<file path="src/rtl/spi_byte_ctrl.sv">
// SPI mode-0 slave front end: oversamples SCLK/CS_n/MOSI in the CLK domain and
// sequences an external 8-bit shift register. States: IDLE (no frame) | ACTIVE (CS low, MISO driven).
module spi_byte_ctrl #(
  parameter int SYNC_STAGES = 2
) (
  input  logic       CLK,
  input  logic       RST,
  input  logic       spi_sclk,
  input  logic       spi_cs_n,
  input  logic       spi_mosi,
  output logic       spi_miso,
  output logic       spi_miso_oe,
  input  logic [7:0] tx_data,
  output logic       tx_req,
  output logic [7:0] rx_data,
  output logic       rx_valid,
  output logic [7:0] byte_idx,
  output logic       busy,
  output logic       sr_clr,
  output logic       sr_ld,
  output logic       sr_shift,
  output logic       sr_si,
  output logic [7:0] sr_din,
  input  logic [7:0] sr_dout,
  input  logic       sr_shiftout
);

  typedef enum logic {IDLE, ACTIVE} state_t;

  state_t                 state, state_nxt;
  logic [SYNC_STAGES-1:0] sclk_sync, cs_sync, mosi_sync;
  logic                   sclk_d, cs_d;
  logic                   sclk_s, cs_s, mosi_s;
  logic                   sclk_rise, sclk_fall, cs_rise, cs_fall;
  logic [2:0]             bit_cnt;
  logic                   byte_pend;
  logic                   byte_done;
  logic                   ld_d;
  logic                   miso_upd;

  // CS chain presets high so reset never looks like a frame start
  always_ff @(posedge CLK or posedge RST) begin
    if (RST) begin
      sclk_sync <= '0;
      cs_sync   <= '1;
      mosi_sync <= '0;
      sclk_d    <= 1'b0;
      cs_d      <= 1'b1;
    end else begin
      sclk_sync <= {sclk_sync[SYNC_STAGES-2:0], spi_sclk};
      cs_sync   <= {cs_sync[SYNC_STAGES-2:0], spi_cs_n};
      mosi_sync <= {mosi_sync[SYNC_STAGES-2:0], spi_mosi};
      sclk_d    <= sclk_sync[SYNC_STAGES-1];
      cs_d      <= cs_sync[SYNC_STAGES-1];
    end
  end

  assign sclk_s    = sclk_sync[SYNC_STAGES-1];
  assign cs_s      = cs_sync[SYNC_STAGES-1];
  assign mosi_s    = mosi_sync[SYNC_STAGES-1];
  assign sclk_rise = sclk_s & ~sclk_d;
  assign sclk_fall = ~sclk_s & sclk_d;
  assign cs_rise   = cs_s & ~cs_d;
  assign cs_fall   = ~cs_s & cs_d;

  assign busy   = (state == ACTIVE);
  assign sr_din = tx_data;

  always_comb begin
    state_nxt = state;
    sr_ld     = 1'b0;
    sr_shift  = 1'b0;
    sr_si     = 1'b0;
    sr_clr    = 1'b0;
    tx_req    = 1'b0;
    miso_upd  = 1'b0;
    case (state)
      IDLE: begin
        if (cs_fall) begin
          state_nxt = ACTIVE;
          sr_ld     = 1'b1;
        end
      end
      ACTIVE: begin
        // CS release wins over a coincident SCLK edge
        if (cs_rise) begin
          state_nxt = IDLE;
          sr_clr    = 1'b1;
        end else if (sclk_rise) begin
          sr_shift = 1'b1;
          sr_si    = mosi_s;
          tx_req   = (bit_cnt == 3'd7);
        end else if (sclk_fall) begin
          if (byte_pend) sr_ld    = 1'b1;
          else           miso_upd = 1'b1;
        end
      end
      default: state_nxt = IDLE;
    endcase
  end

  always_ff @(posedge CLK or posedge RST) begin
    if (RST) begin
      state       <= IDLE;
      bit_cnt     <= 3'd0;
      byte_pend   <= 1'b0;
      byte_done   <= 1'b0;
      ld_d        <= 1'b0;
      rx_valid    <= 1'b0;
      rx_data     <= 8'd0;
      byte_idx    <= 8'd0;
      spi_miso    <= 1'b0;
      spi_miso_oe <= 1'b0;
    end else begin
      state       <= state_nxt;
      spi_miso_oe <= (state_nxt == ACTIVE);
      ld_d        <= sr_ld;
      // byte pipeline keeps running across CS release so a finished byte is still reported
      byte_done   <= tx_req;
      rx_valid    <= byte_done;
      if (byte_done) rx_data <= sr_dout;

      if (state == IDLE && cs_fall) begin
        bit_cnt  <= 3'd0;
        byte_idx <= 8'd0;
      end else begin
        if (sr_clr)        bit_cnt <= 3'd0;
        else if (sr_shift) bit_cnt <= bit_cnt + 3'd1;
        if (rx_valid && byte_idx != 8'hFF) byte_idx <= byte_idx + 8'd1;
      end

      if (tx_req)                  byte_pend <= 1'b1;
      else if (sclk_fall || sr_clr) byte_pend <= 1'b0;

      if (sr_clr)                spi_miso <= 1'b0;
      else if (ld_d || miso_upd) spi_miso <= sr_shiftout;
    end
  end

endmodule

</file>
<file path="config.mk">
export PLATFORM = ihp-sg13g2
export DESIGN_NAME = spi_byte_ctrl
export DESIGN_NICKNAME = d
export VERILOG_FILES = /design/src/rtl/spi_byte_ctrl.sv
export SDC_FILE = /design/constraint.sdc
export NUM_CORES = 1
export LEC_CHECK = 0
export BUFFER_PORTS_ARGS = -buffer_cell sg13g2_buf_2
export CORE_MARGIN = 35
export CORE_UTILIZATION = 53
export DETAILED_ROUTE_END_ITERATION = 10
export MAX_ROUTING_LAYER = Metal4
export PLACE_DENSITY = 0.86
export SLEW_MARGIN = 20
export SYNTH_ARGS = -nofsm -noshare
export SYNTH_HDL_FRONTEND = slang
export SYNTH_SLANG_ARGS = --single-unit
</file>
<file path="constraint.sdc">
create_clock -name CLK -period 1.5 [get_ports CLK]
set_input_delay 0.075 -clock CLK [delete_from_list [all_inputs] [get_ports CLK]]
set_output_delay 0.075 -clock CLK [all_outputs]
set_load 0.005 [all_outputs]
</file>
<file path="ihp-sg13g2_excerpts/config.mk">
# From ihp-sg13g2/config.mk (excerpt)
# The design's config.mk overrides what is set with ?=.
export DONT_USE_CELLS += \
sg13g2_lgcp_1 \
sg13g2_sighold \
sg13g2_slgcp_1 \
sg13g2_dfrbp_2
export MIN_ROUTING_LAYER    ?= Metal2
export MAX_ROUTING_LAYER    ?= Metal5
</file>
<file path="ihp-sg13g2_excerpts/tech.lef">
# From ihp-sg13g2/lef/sg13g2_tech.lef (excerpt)
LAYER Metal1
  TYPE ROUTING ;
  DIRECTION HORIZONTAL ;
  PITCH 0.42 ;
  WIDTH 0.16 ;
END Metal1
LAYER Metal2
  TYPE ROUTING ;
  DIRECTION VERTICAL ;
  PITCH 0.48 ;
  WIDTH 0.20 ;
END Metal2
LAYER Metal3
  TYPE ROUTING ;
  DIRECTION HORIZONTAL ;
  PITCH 0.42 ;
  WIDTH 0.20 ;
END Metal3
LAYER Metal4
  TYPE ROUTING ;
  DIRECTION VERTICAL ;
  PITCH 0.48 ;
  WIDTH 0.20 ;
END Metal4
LAYER Metal5
  TYPE ROUTING ;
  DIRECTION HORIZONTAL ;
  PITCH 0.42 ;
  WIDTH 0.20 ;
END Metal5
# From ihp-sg13g2/lef/sg13g2_stdcell.lef (excerpt)
SITE CoreSite
  CLASS CORE ;
  SIZE 0.48 BY 3.78 ;
END CoreSite
</file>
<file path="ihp-sg13g2_excerpts/setRC.tcl">
# From ihp-sg13g2/setRC.tcl (excerpt)
# kohm/um and pF/um, for estimates until the routed wires are extracted.
set_layer_rc -layer Metal2 -resistance 2.53519E-03 -capacitance 1.69121E-04
set_layer_rc -layer Metal3 -resistance 1.54329E-03 -capacitance 1.82832E-04
set_layer_rc -layer Metal4 -resistance 6.31424E-04 -capacitance 1.66454E-04
set_layer_rc -layer Metal5 -resistance 6.84051E-04 -capacitance 8.57431E-05
set_wire_rc -signal -resistance 2.07259E-03 -capacitance 1.73072E-04
set_wire_rc -clock -resistance 2.48603E-03 -capacitance 1.44812E-04
</file>
<file path="ihp-sg13g2_excerpts/cells.lib">
/* Parts of the Liberty data used for synthesis and timing (excerpt, values as in the source). It
   holds, for a selection of cell families, the type with the most total area after synthesis. Some
   cells of the worst setup path after layout are included. Delay tables are given for some arcs of
   that path, cut to the rows and columns near its slews and loads. Everything else is left out. */
/* ihp-sg13g2/lib/sg13g2_stdcell_typ_1p20V_25C.lib */
library (sg13g2_stdcell_typ_1p20V_25C) {
  delay_model : table_lookup;
  capacitive_load_unit (1,pf);
  leakage_power_unit : "1pW";
  time_unit : "1ns";
  voltage_unit : "1V";
  input_threshold_pct_fall : 50;
  input_threshold_pct_rise : 50;
  nom_temperature : 25;
  nom_voltage : 1.2;
  output_threshold_pct_fall : 50;
  output_threshold_pct_rise : 50;
  slew_lower_threshold_pct_fall : 20;
  slew_lower_threshold_pct_rise : 20;
  slew_upper_threshold_pct_fall : 80;
  slew_upper_threshold_pct_rise : 80;
  operating_conditions (sg13g2_stdcell_typ_1p20V_25C) {
    process : 1;
    temperature : 25;
    voltage : 1.2;
  }
  lu_table_template (TIMING_DELAY_7x7ds1) {
    variable_1 : input_net_transition;
    variable_2 : total_output_net_capacitance;
  }
  cell (sg13g2_a21oi_1) {
    area : 9.072;
    cell_leakage_power : 114.477;
    pin (Y) {
      direction : "output";
      function : "!((A1*A2)+B1)";
    }
    pin (A1) {
      direction : "input";
      capacitance : 0.00301392;
      rise_capacitance : 0.00298592;
      fall_capacitance : 0.00304192;
    }
    pin (A2) {
      direction : "input";
      capacitance : 0.00304949;
      rise_capacitance : 0.00309582;
      fall_capacitance : 0.00300316;
    }
    pin (B1) {
      direction : "input";
      capacitance : 0.00287829;
      rise_capacitance : 0.0029488;
      fall_capacitance : 0.00280779;
    }
  }
  cell (sg13g2_buf_1) {
    area : 7.2576;
    cell_leakage_power : 110.317;
    pin (X) {
      direction : "output";
      function : "A";
      timing () {
        related_pin : "A";
        timing_sense : positive_unate;
        timing_type : combinational;
        cell_rise (TIMING_DELAY_7x7ds1) {
          index_1 ("0.0186, 0.0966, 0.174");
          index_2 ("0.001, 0.0234, 0.039, 0.0648");
          values ( \
            "0.0497009, 0.115315, 0.158891, 0.230819", \
            "0.0829743, 0.149228, 0.192875, 0.26469", \
            "0.103788, 0.170779, 0.214343, 0.286279" \
          );
        }
      }
    }
    pin (A) {
      direction : "input";
      capacitance : 0.00226339;
      rise_capacitance : 0.00229273;
      fall_capacitance : 0.00223405;
    }
  }
  cell (sg13g2_buf_2) {
    area : 9.072;
    pin (X) {
      direction : "output";
      function : "A";
      timing () {
        related_pin : "A";
        timing_sense : positive_unate;
        timing_type : combinational;
        cell_rise (TIMING_DELAY_7x7ds1) {
          index_1 ("0.0966, 0.174, 0.3294");
          index_2 ("0.001, 0.0468");
          values ( \
            "0.0935084, 0.164723", \
            "0.117733, 0.190429", \
            "0.152792, 0.229717" \
          );
        }
      }
    }
    pin (A) {
      direction : "input";
      capacitance : 0.00261926;
      rise_capacitance : 0.002663;
      fall_capacitance : 0.00257552;
    }
  }
  cell (sg13g2_dfrbpq_1) {
    area : 48.9888;
    cell_leakage_power : 510.516;
    pin (Q) {
      direction : "output";
      function : "IQ";
      timing () {
        related_pin : "CLK";
        timing_sense : non_unate;
        timing_type : rising_edge;
        cell_rise (TIMING_DELAY_7x7ds1) {
          index_1 ("0.0186, 0.0966, 0.174");
          index_2 ("0.001, 0.0234, 0.039");
          values ( \
            "0.156312, 0.221556, 0.264872", \
            "0.193883, 0.259702, 0.303134", \
            "0.219552, 0.28525, 0.328671" \
          );
        }
      }
    }
    pin (CLK) {
      direction : "input";
      capacitance : 0.00276968;
      rise_capacitance : 0.00296935;
      fall_capacitance : 0.00253673;
    }
    pin (D) {
      direction : "input";
      capacitance : 0.00141962;
      rise_capacitance : 0.00140953;
      fall_capacitance : 0.00142972;
    }
    pin (RESET_B) {
      direction : "input";
      capacitance : 0.00508666;
      rise_capacitance : 0.00509659;
      fall_capacitance : 0.00507838;
    }
    ff (IQ,IQN) {
      clear : "RESET_B'";
      clocked_on : "CLK";
      next_state : "D";
    }
  }
  cell (sg13g2_mux2_1) {
    area : 18.144;
    cell_leakage_power : 246.339;
    pin (X) {
      direction : "output";
      function : "(!S*A0)+(S*A1)";
    }
    pin (A0) {
      direction : "input";
      capacitance : 0.00278055;
      rise_capacitance : 0.00282301;
      fall_capacitance : 0.00273808;
    }
    pin (A1) {
      direction : "input";
      capacitance : 0.00288461;
      rise_capacitance : 0.0029269;
      fall_capacitance : 0.00284232;
    }
    pin (S) {
      direction : "input";
      capacitance : 0.00505031;
      rise_capacitance : 0.00509659;
      fall_capacitance : 0.00500403;
    }
  }
  cell (sg13g2_nand4_1) {
    area : 10.8864;
    pin (Y) {
      direction : "output";
      function : "!(A*B*C*D)";
      timing () {
        related_pin : "A";
        timing_sense : negative_unate;
        timing_type : combinational;
        cell_fall (TIMING_DELAY_7x7ds1) {
          index_1 ("0.0966, 0.174");
          index_2 ("0.001, 0.0234");
          values ( \
            "0.0832838, 0.269501", \
            "0.101703, 0.302745" \
          );
        }
      }
    }
    pin (A) {
      direction : "input";
      capacitance : 0.00287103;
      rise_capacitance : 0.00290247;
      fall_capacitance : 0.00283958;
    }
    pin (B) {
      direction : "input";
      capacitance : 0.00301034;
      rise_capacitance : 0.00310698;
      fall_capacitance : 0.00291369;
    }
    pin (C) {
      direction : "input";
      capacitance : 0.00302907;
      rise_capacitance : 0.00313842;
      fall_capacitance : 0.00291972;
    }
    pin (D) {
      direction : "input";
      capacitance : 0.00299934;
      rise_capacitance : 0.00312127;
      fall_capacitance : 0.00287742;
    }
  }
  cell (sg13g2_nor2_1) {
    area : 7.2576;
    cell_leakage_power : 82.9235;
    pin (Y) {
      direction : "output";
      function : "!(A+B)";
      timing () {
        related_pin : "B";
        timing_sense : negative_unate;
        timing_type : combinational;
        cell_rise (TIMING_DELAY_7x7ds1) {
          index_1 ("0.174, 0.3294");
          index_2 ("0.001, 0.0234");
          values ( \
            "0.0706742, 0.236449", \
            "0.0875366, 0.294866" \
          );
        }
      }
    }
    pin (A) {
      direction : "input";
      capacitance : 0.00304068;
      rise_capacitance : 0.00301218;
      fall_capacitance : 0.00306918;
    }
    pin (B) {
      direction : "input";
      capacitance : 0.00291906;
      rise_capacitance : 0.00299277;
      fall_capacitance : 0.00284534;
    }
  }
}
</file>
# --- Use of the excerpt's cells after synthesis ---
synth_cell_usage:
  columns: ["lib_cell", "count", "area_um2"]
  rows:
  - ["dfrbpq_1", 33, 1616.6]
  - ["mux2_1", 8, 145.2]
  - ["a21oi_1", 8, 72.6]
  - ["buf_1", 10, 72.6]
  - ["nor2_1", 8, 58.1]
  - ["nand4_1", 4, 43.5]
  - ["buf_2", 1, 9.1]
  - ["other types (18)", 51, 504.4]
  - ["all cells", 123, 2522.0]

# --- Worst setup path after layout, arc by arc ---
# Extracted parasitics: loads include the wires, and delays are computed at the effective capacitance, not at the whole load.
layout_launch:
  path_type: "register -> output"
  launch_clk_at_ns: 0.2195
layout_path_arcs:
  columns: ["lib_cell", "arc", "edge_in_out", "input_wire_delay_ns", "input_slew_ns", "load_pF", "arc_delay_ns", "t_out_ns"]
  rows:
  - ["dfrbpq_1", "CLK to Q", "rise to rise", 0.0000, 0.0509, 0.0196, 0.2262, 0.4457]
  - ["buf_1", "A to X", "rise to rise", 0.0002, 0.0872, 0.0310, 0.1661, 0.6119]
  - ["nand4_1", "A to Y", "rise to fall", 0.0003, 0.1320, 0.0131, 0.1956, 0.8078]
  - ["nor2_1", "B to Y", "fall to rise", 0.0001, 0.1820, 0.0098, 0.1373, 0.9452]
  - ["buf_2", "A to X", "rise to rise", 0.0001, 0.1190, 0.0090, 0.1130, 1.0583]
layout_path_end:
  arrival_time_ns: 1.0585
  t_required_ns: 1.4250
  setup_slack_ns: 0.3665

==> impl_table.tex <==
\begin{tabular}{lr}
\hline
Metric & Value \\
\hline
\multicolumn{2}{l}{\textbf{Timing}} \\
Setup TNS after final layout & 0 ps \\
Count of pins over their slew limit & 0 \\
Post-route minimum period & 1133 ps \\
Max\_slew headroom & 90.98\% \\
Final number of hold-violating endpoints & 0 \\
Worst Skew & 7.375 ps \\
Actual slew at the worst max-slew pin & 226.3 ps \\
Timing-limited maximum frequency & 882.2 MHz \\
RSZ-0062 raised after global routing & false \\
Number of setup violations in the final report & 0 \\
Fin worst setup slack & 366.5 ps \\
Final worst path period share & 75.57\% \\
Worst hold slack & 37.00 ps \\
Pins over their fanout limit & 0 \\
\multicolumn{2}{l}{\textbf{Layout}} \\
Final non-filler cell area & 3005 sq um \\
Fill cell instance count of the final layout & 204 \\
Register area & 1617 sq um \\
Core utilization of the finished layout & 68.12\% \\
Share of cells above drive strength 1 & 28.81\% \\
Number of antenna diodes & 0 \\
Total area of multi-input combinational cells & 756.6 sq um \\
\# nets final & 194 \\
Area growth from synthesis to layout & 19.14\% \\
Post-layout instance count excluding filler cells & 177 \\
\multicolumn{2}{l}{\textbf{Power and ir drop}} \\
Static leakage power & 106.9 nW \\
Pwr Density & 545.3 nW/um\^{}2 \\
Part of the power in the clock network & 20.5\% \\
Sequential Power Share & 74.6\% \\
VDD IR-drop max & 0.004217 V \\
Total Power & 1.638 mW \\
Combinational fraction of design power & 4.9\% \\
Reported net switching power & 0.2542 mW \\
Proportion of total power due to net switching & 15.52\% \\
Design internal power & 1.384 mW \\
\multicolumn{2}{l}{\textbf{Detailed routing}} \\
Metal2 WL & 2.952 mm \\
Remaining design rule violation count & 0 \\
Routed wire length per instance & 28.07 um \\
Via count & 997 \\
Detailed-route vias per instance & 5.633 \\
Drt first-iter violations & 20 \\
Total length of routed Metal3 wires & 1.924 mm \\
Final wirelength & 4.968 mm \\
Count of nets left with antenna violations after detail routing & 0 \\
Metal4 routed WL & 92 um \\
Count of TritonRoute iterations in the first routing pass & 4 \\
\multicolumn{2}{l}{\textbf{Global routing}} \\
Total routing usage reported by global routing & 4.810\% \\
Pin count of the biggest net entering global routing & 9 \\
Initial antenna violation count & 0 \\
Via count of the first global-routing pass & 1,044 \\
First-pass GRT wire length & 7.315 mm \\
Overflow left after global routing & 0 \\
\multicolumn{2}{l}{\textbf{Setup path}} \\
CP max stage delay & 230 ps \\
Slowest stage cell on the critical path & sg13g2\_dfrbpq\_1 \\
Largest fanout on the critical path & 8 \\
CP top delay family & simple AND/OR/NAND/NOR gates \\
Worst Reg2Reg Path Length in Cells & 4 \\
Critical path data required time & 1420 ps \\
Reg2reg end & byte\_idx[5]\$\_DFFE\_PP0P\_ \\
Startpoint of the most critical register-to-register path & byte\_idx[1]\$\_DFFE\_PP0P\_ \\
Total buffers and inverters traversed by the critical path & 2 \\
Slack of the worst reg-to-reg path & 480 ps \\
Cells along the critical path & buf\_1 -> nand4\_1 -> nor2\_1 -> buf\_2 \\
Category of the critical setup timing path & register to primary output \\
Kind of launch point of the worst setup path & register \\
Data arrival time of the worst path & 1060 ps \\
Kind of end point of the critical path & primary output \\
\multicolumn{2}{l}{\textbf{Floorplan}} \\
Number of rows in the core area & 17 \\
Core area & 4411 sq um \\
Number of I/O pins & 55 \\
Effective utilization at floorplan & 57.18\% \\
Chip height & 139.0 um \\
Tapcells inserted & 0 \\
Full die area & 19,320 sq um \\
Die Wd & 139.0 um \\
\multicolumn{2}{l}{\textbf{Synthesis}} \\
Sequential cell area fraction in the yosys report & 64.10\% \\
Cells after Synth & 123 \\
FF+latch count, synth & 33 \\
Library cells used by synthesis & 25 \\
Most used flip-flop cell after synthesis & sg13g2\_dfrbpq\_1 \\
Avg Cell Area, Syn & 20.50 sq um \\
Synthesized Nets & 145 \\
Post-synth design cell area & 2522 sq um \\
Synth Warn \# & 1 \\
\multicolumn{2}{l}{\textbf{Clock tree}} \\
Root buffer cell & sg13g2\_buf\_2 \\
Clk buf depth & 2 \\
Number of H-tree levels & 3 \\
Clock latency reported for the late side of the worst-skew pair & 230 ps \\
CTS Sinks & 33 \\
Clk pin slew, worst setup/hold paths & 60 ps \\
Post-CTS Setup Inserts & 0 \\
Total clock buffers created by CTS & 9 \\
Number of gates resized after cts & 0 \\
CTS tree & built \\
\multicolumn{2}{l}{\textbf{Placement}} \\
Placement Cell Area & 2820 sq um \\
Final RePlAce weighted congestion & 0.6207 \\
Placed cells & 157 \\
HPWL after DPL & 3.996 mm \\
Post-Place Worst Slack & 508.4 ps \\
Count of buffers from port buffering & 38 \\
\multicolumn{2}{l}{\textbf{Status}} \\
Result of the run & complete, no violations \\
\multicolumn{2}{l}{\textbf{Min path}} \\
Worst Hold Depth & 2 \\
Worst hold path class & input pin to register \\
Startpoint of the lowest-slack hold path & sr\_dout[1] \\
Hold path endpoint & rx\_data[1]\$\_DFFE\_PP0P\_ \\
\multicolumn{2}{l}{\textbf{Job}} \\
Max-cap viol count & 0 \\
\hline
\end{tabular}
[cell type report]
| class | instances | share of cell area [%] |
|---|---|---|
| Clock buffer | 9 | 2.717 |
| Clock inverter | 7 | 1.268 |
| Inverter | 8 | 1.449 |
| Multi-Input combinational cell | 70 | 25.18 |
| Sequential cell | 33 | 53.80 |
| Timing Repair Buffer | 50 | 15.58 |
[registers in the layout, indices dropped and copies added, names as in the netlist, 2 cells and up]
signal / count
cs_sync: 2
byte_idx: 8
sclk_sync: 2
rx_data: 8
mosi_sync: 2
bit_cnt: 3
[worst max path at each step]
stage / startpoint / depth (start not counted) / slack (ps) / to
5_1_grt: busy$_DFF_PP0_ / 4 / 240 / tx_req
2_1_floorplan: rx_valid$_DFF_PP0_ / 5 / 590 / byte_idx[5]$_DFFE_PP0P_
3_5_place_dp: byte_idx[1]$_DFFE_PP0P_ / 4 / 510 / byte_idx[5]$_DFFE_PP0P_
3_3_place_gp: rx_valid$_DFF_PP0_ / 4 / 580 / byte_idx[5]$_DFFE_PP0P_
4_1_cts: busy$_DFF_PP0_ / 4 / 340 / tx_req
6_report: busy$_DFF_PP0_ / 4 / 370 / tx_req
[cells in the final DEF (no fill, tap or decap), drive strengths merged]
cell / instances
buf: 55
dfrbpq: 33
nand4: 4
nor2: 9
nor2b: 3
dlygate4sd3: 4
and3: 3
xnor2: 2
nand2b: 4
nand2: 5
a21oi: 8
and4: 2
nand3b: 2
nor3: 5
inv: 15
and2: 4
mux2: 9
nand3: 3
xor2: 1
o21ai: 6
[what timing repair did]
action,in CTS,in global routing
setup endpoints to repair,0,0
hold buffers,3,1
endpoints found under the hold margin,3,1
[cells by family (layout without fill, tap and decap cells)]
group / count (synthesis) / after routing / synth area share, %
compound gates: 14 / 14 / 5.036
xor+xnor: 3 / 3 / 1.727
buf+inv: 20 / 74 / 5.899
flops: 33 / 33 / 64.10
mux: 9 / 9 / 6.547
simple gates: 44 / 44 / 16.69
[cell usage after synthesis (2+ instances only)]
library cell | n | share of area, %
sg13g2_dfrbpq_1 | 33 | 64
sg13g2_buf_1 | 10 | 2.9
sg13g2_a21oi_1 | 8 | 2.9
sg13g2_inv_1 | 8 | 1.7
sg13g2_mux2_1 | 8 | 5.8
sg13g2_nor2_1 | 8 | 2.3
sg13g2_o21ai_1 | 6 | 2.2
sg13g2_nand2_1 | 5 | 1.4
sg13g2_and2_1 | 4 | 1.4
sg13g2_nand2b_1 | 4 | 1.4
sg13g2_nand4_1 | 4 | 1.7
sg13g2_nor3_1 | 4 | 1.4
sg13g2_nand3_1 | 3 | 1.1
sg13g2_nor2b_1 | 3 | 1.1
sg13g2_and3_1 | 2 | 1.0
sg13g2_and4_1 | 2 | 1.2
sg13g2_nand3b_1 | 2 | 1.0
sg13g2_xnor2_1 | 2 | 1.2
[power groups by stage]
stage | registers, mW | logic (mW) | clock network, mW
2_1_floorplan | 1.24 | 0.0464 | 0
3_3_place_gp | 1.24 | 0.0737 | 0
3_5_place_dp | 1.24 | 0.0765 | 0
4_1_cts | 1.22 | 0.0815 | 0.346
5_1_grt | 1.22 | 0.0901 | 0.379
6_report | 1.22 | 0.0804 | 0.336
[layer usage]
layer	part of all wire [%]	global-route usage (%)	up-vias
Metal5	0	-	-
Metal4	1.9	0.09070	0
Metal3	39	4.886	23
Metal2	59	9.433	440
Metal1	-	-	534
Note: power is estimated with default switching activity, not from simulation.
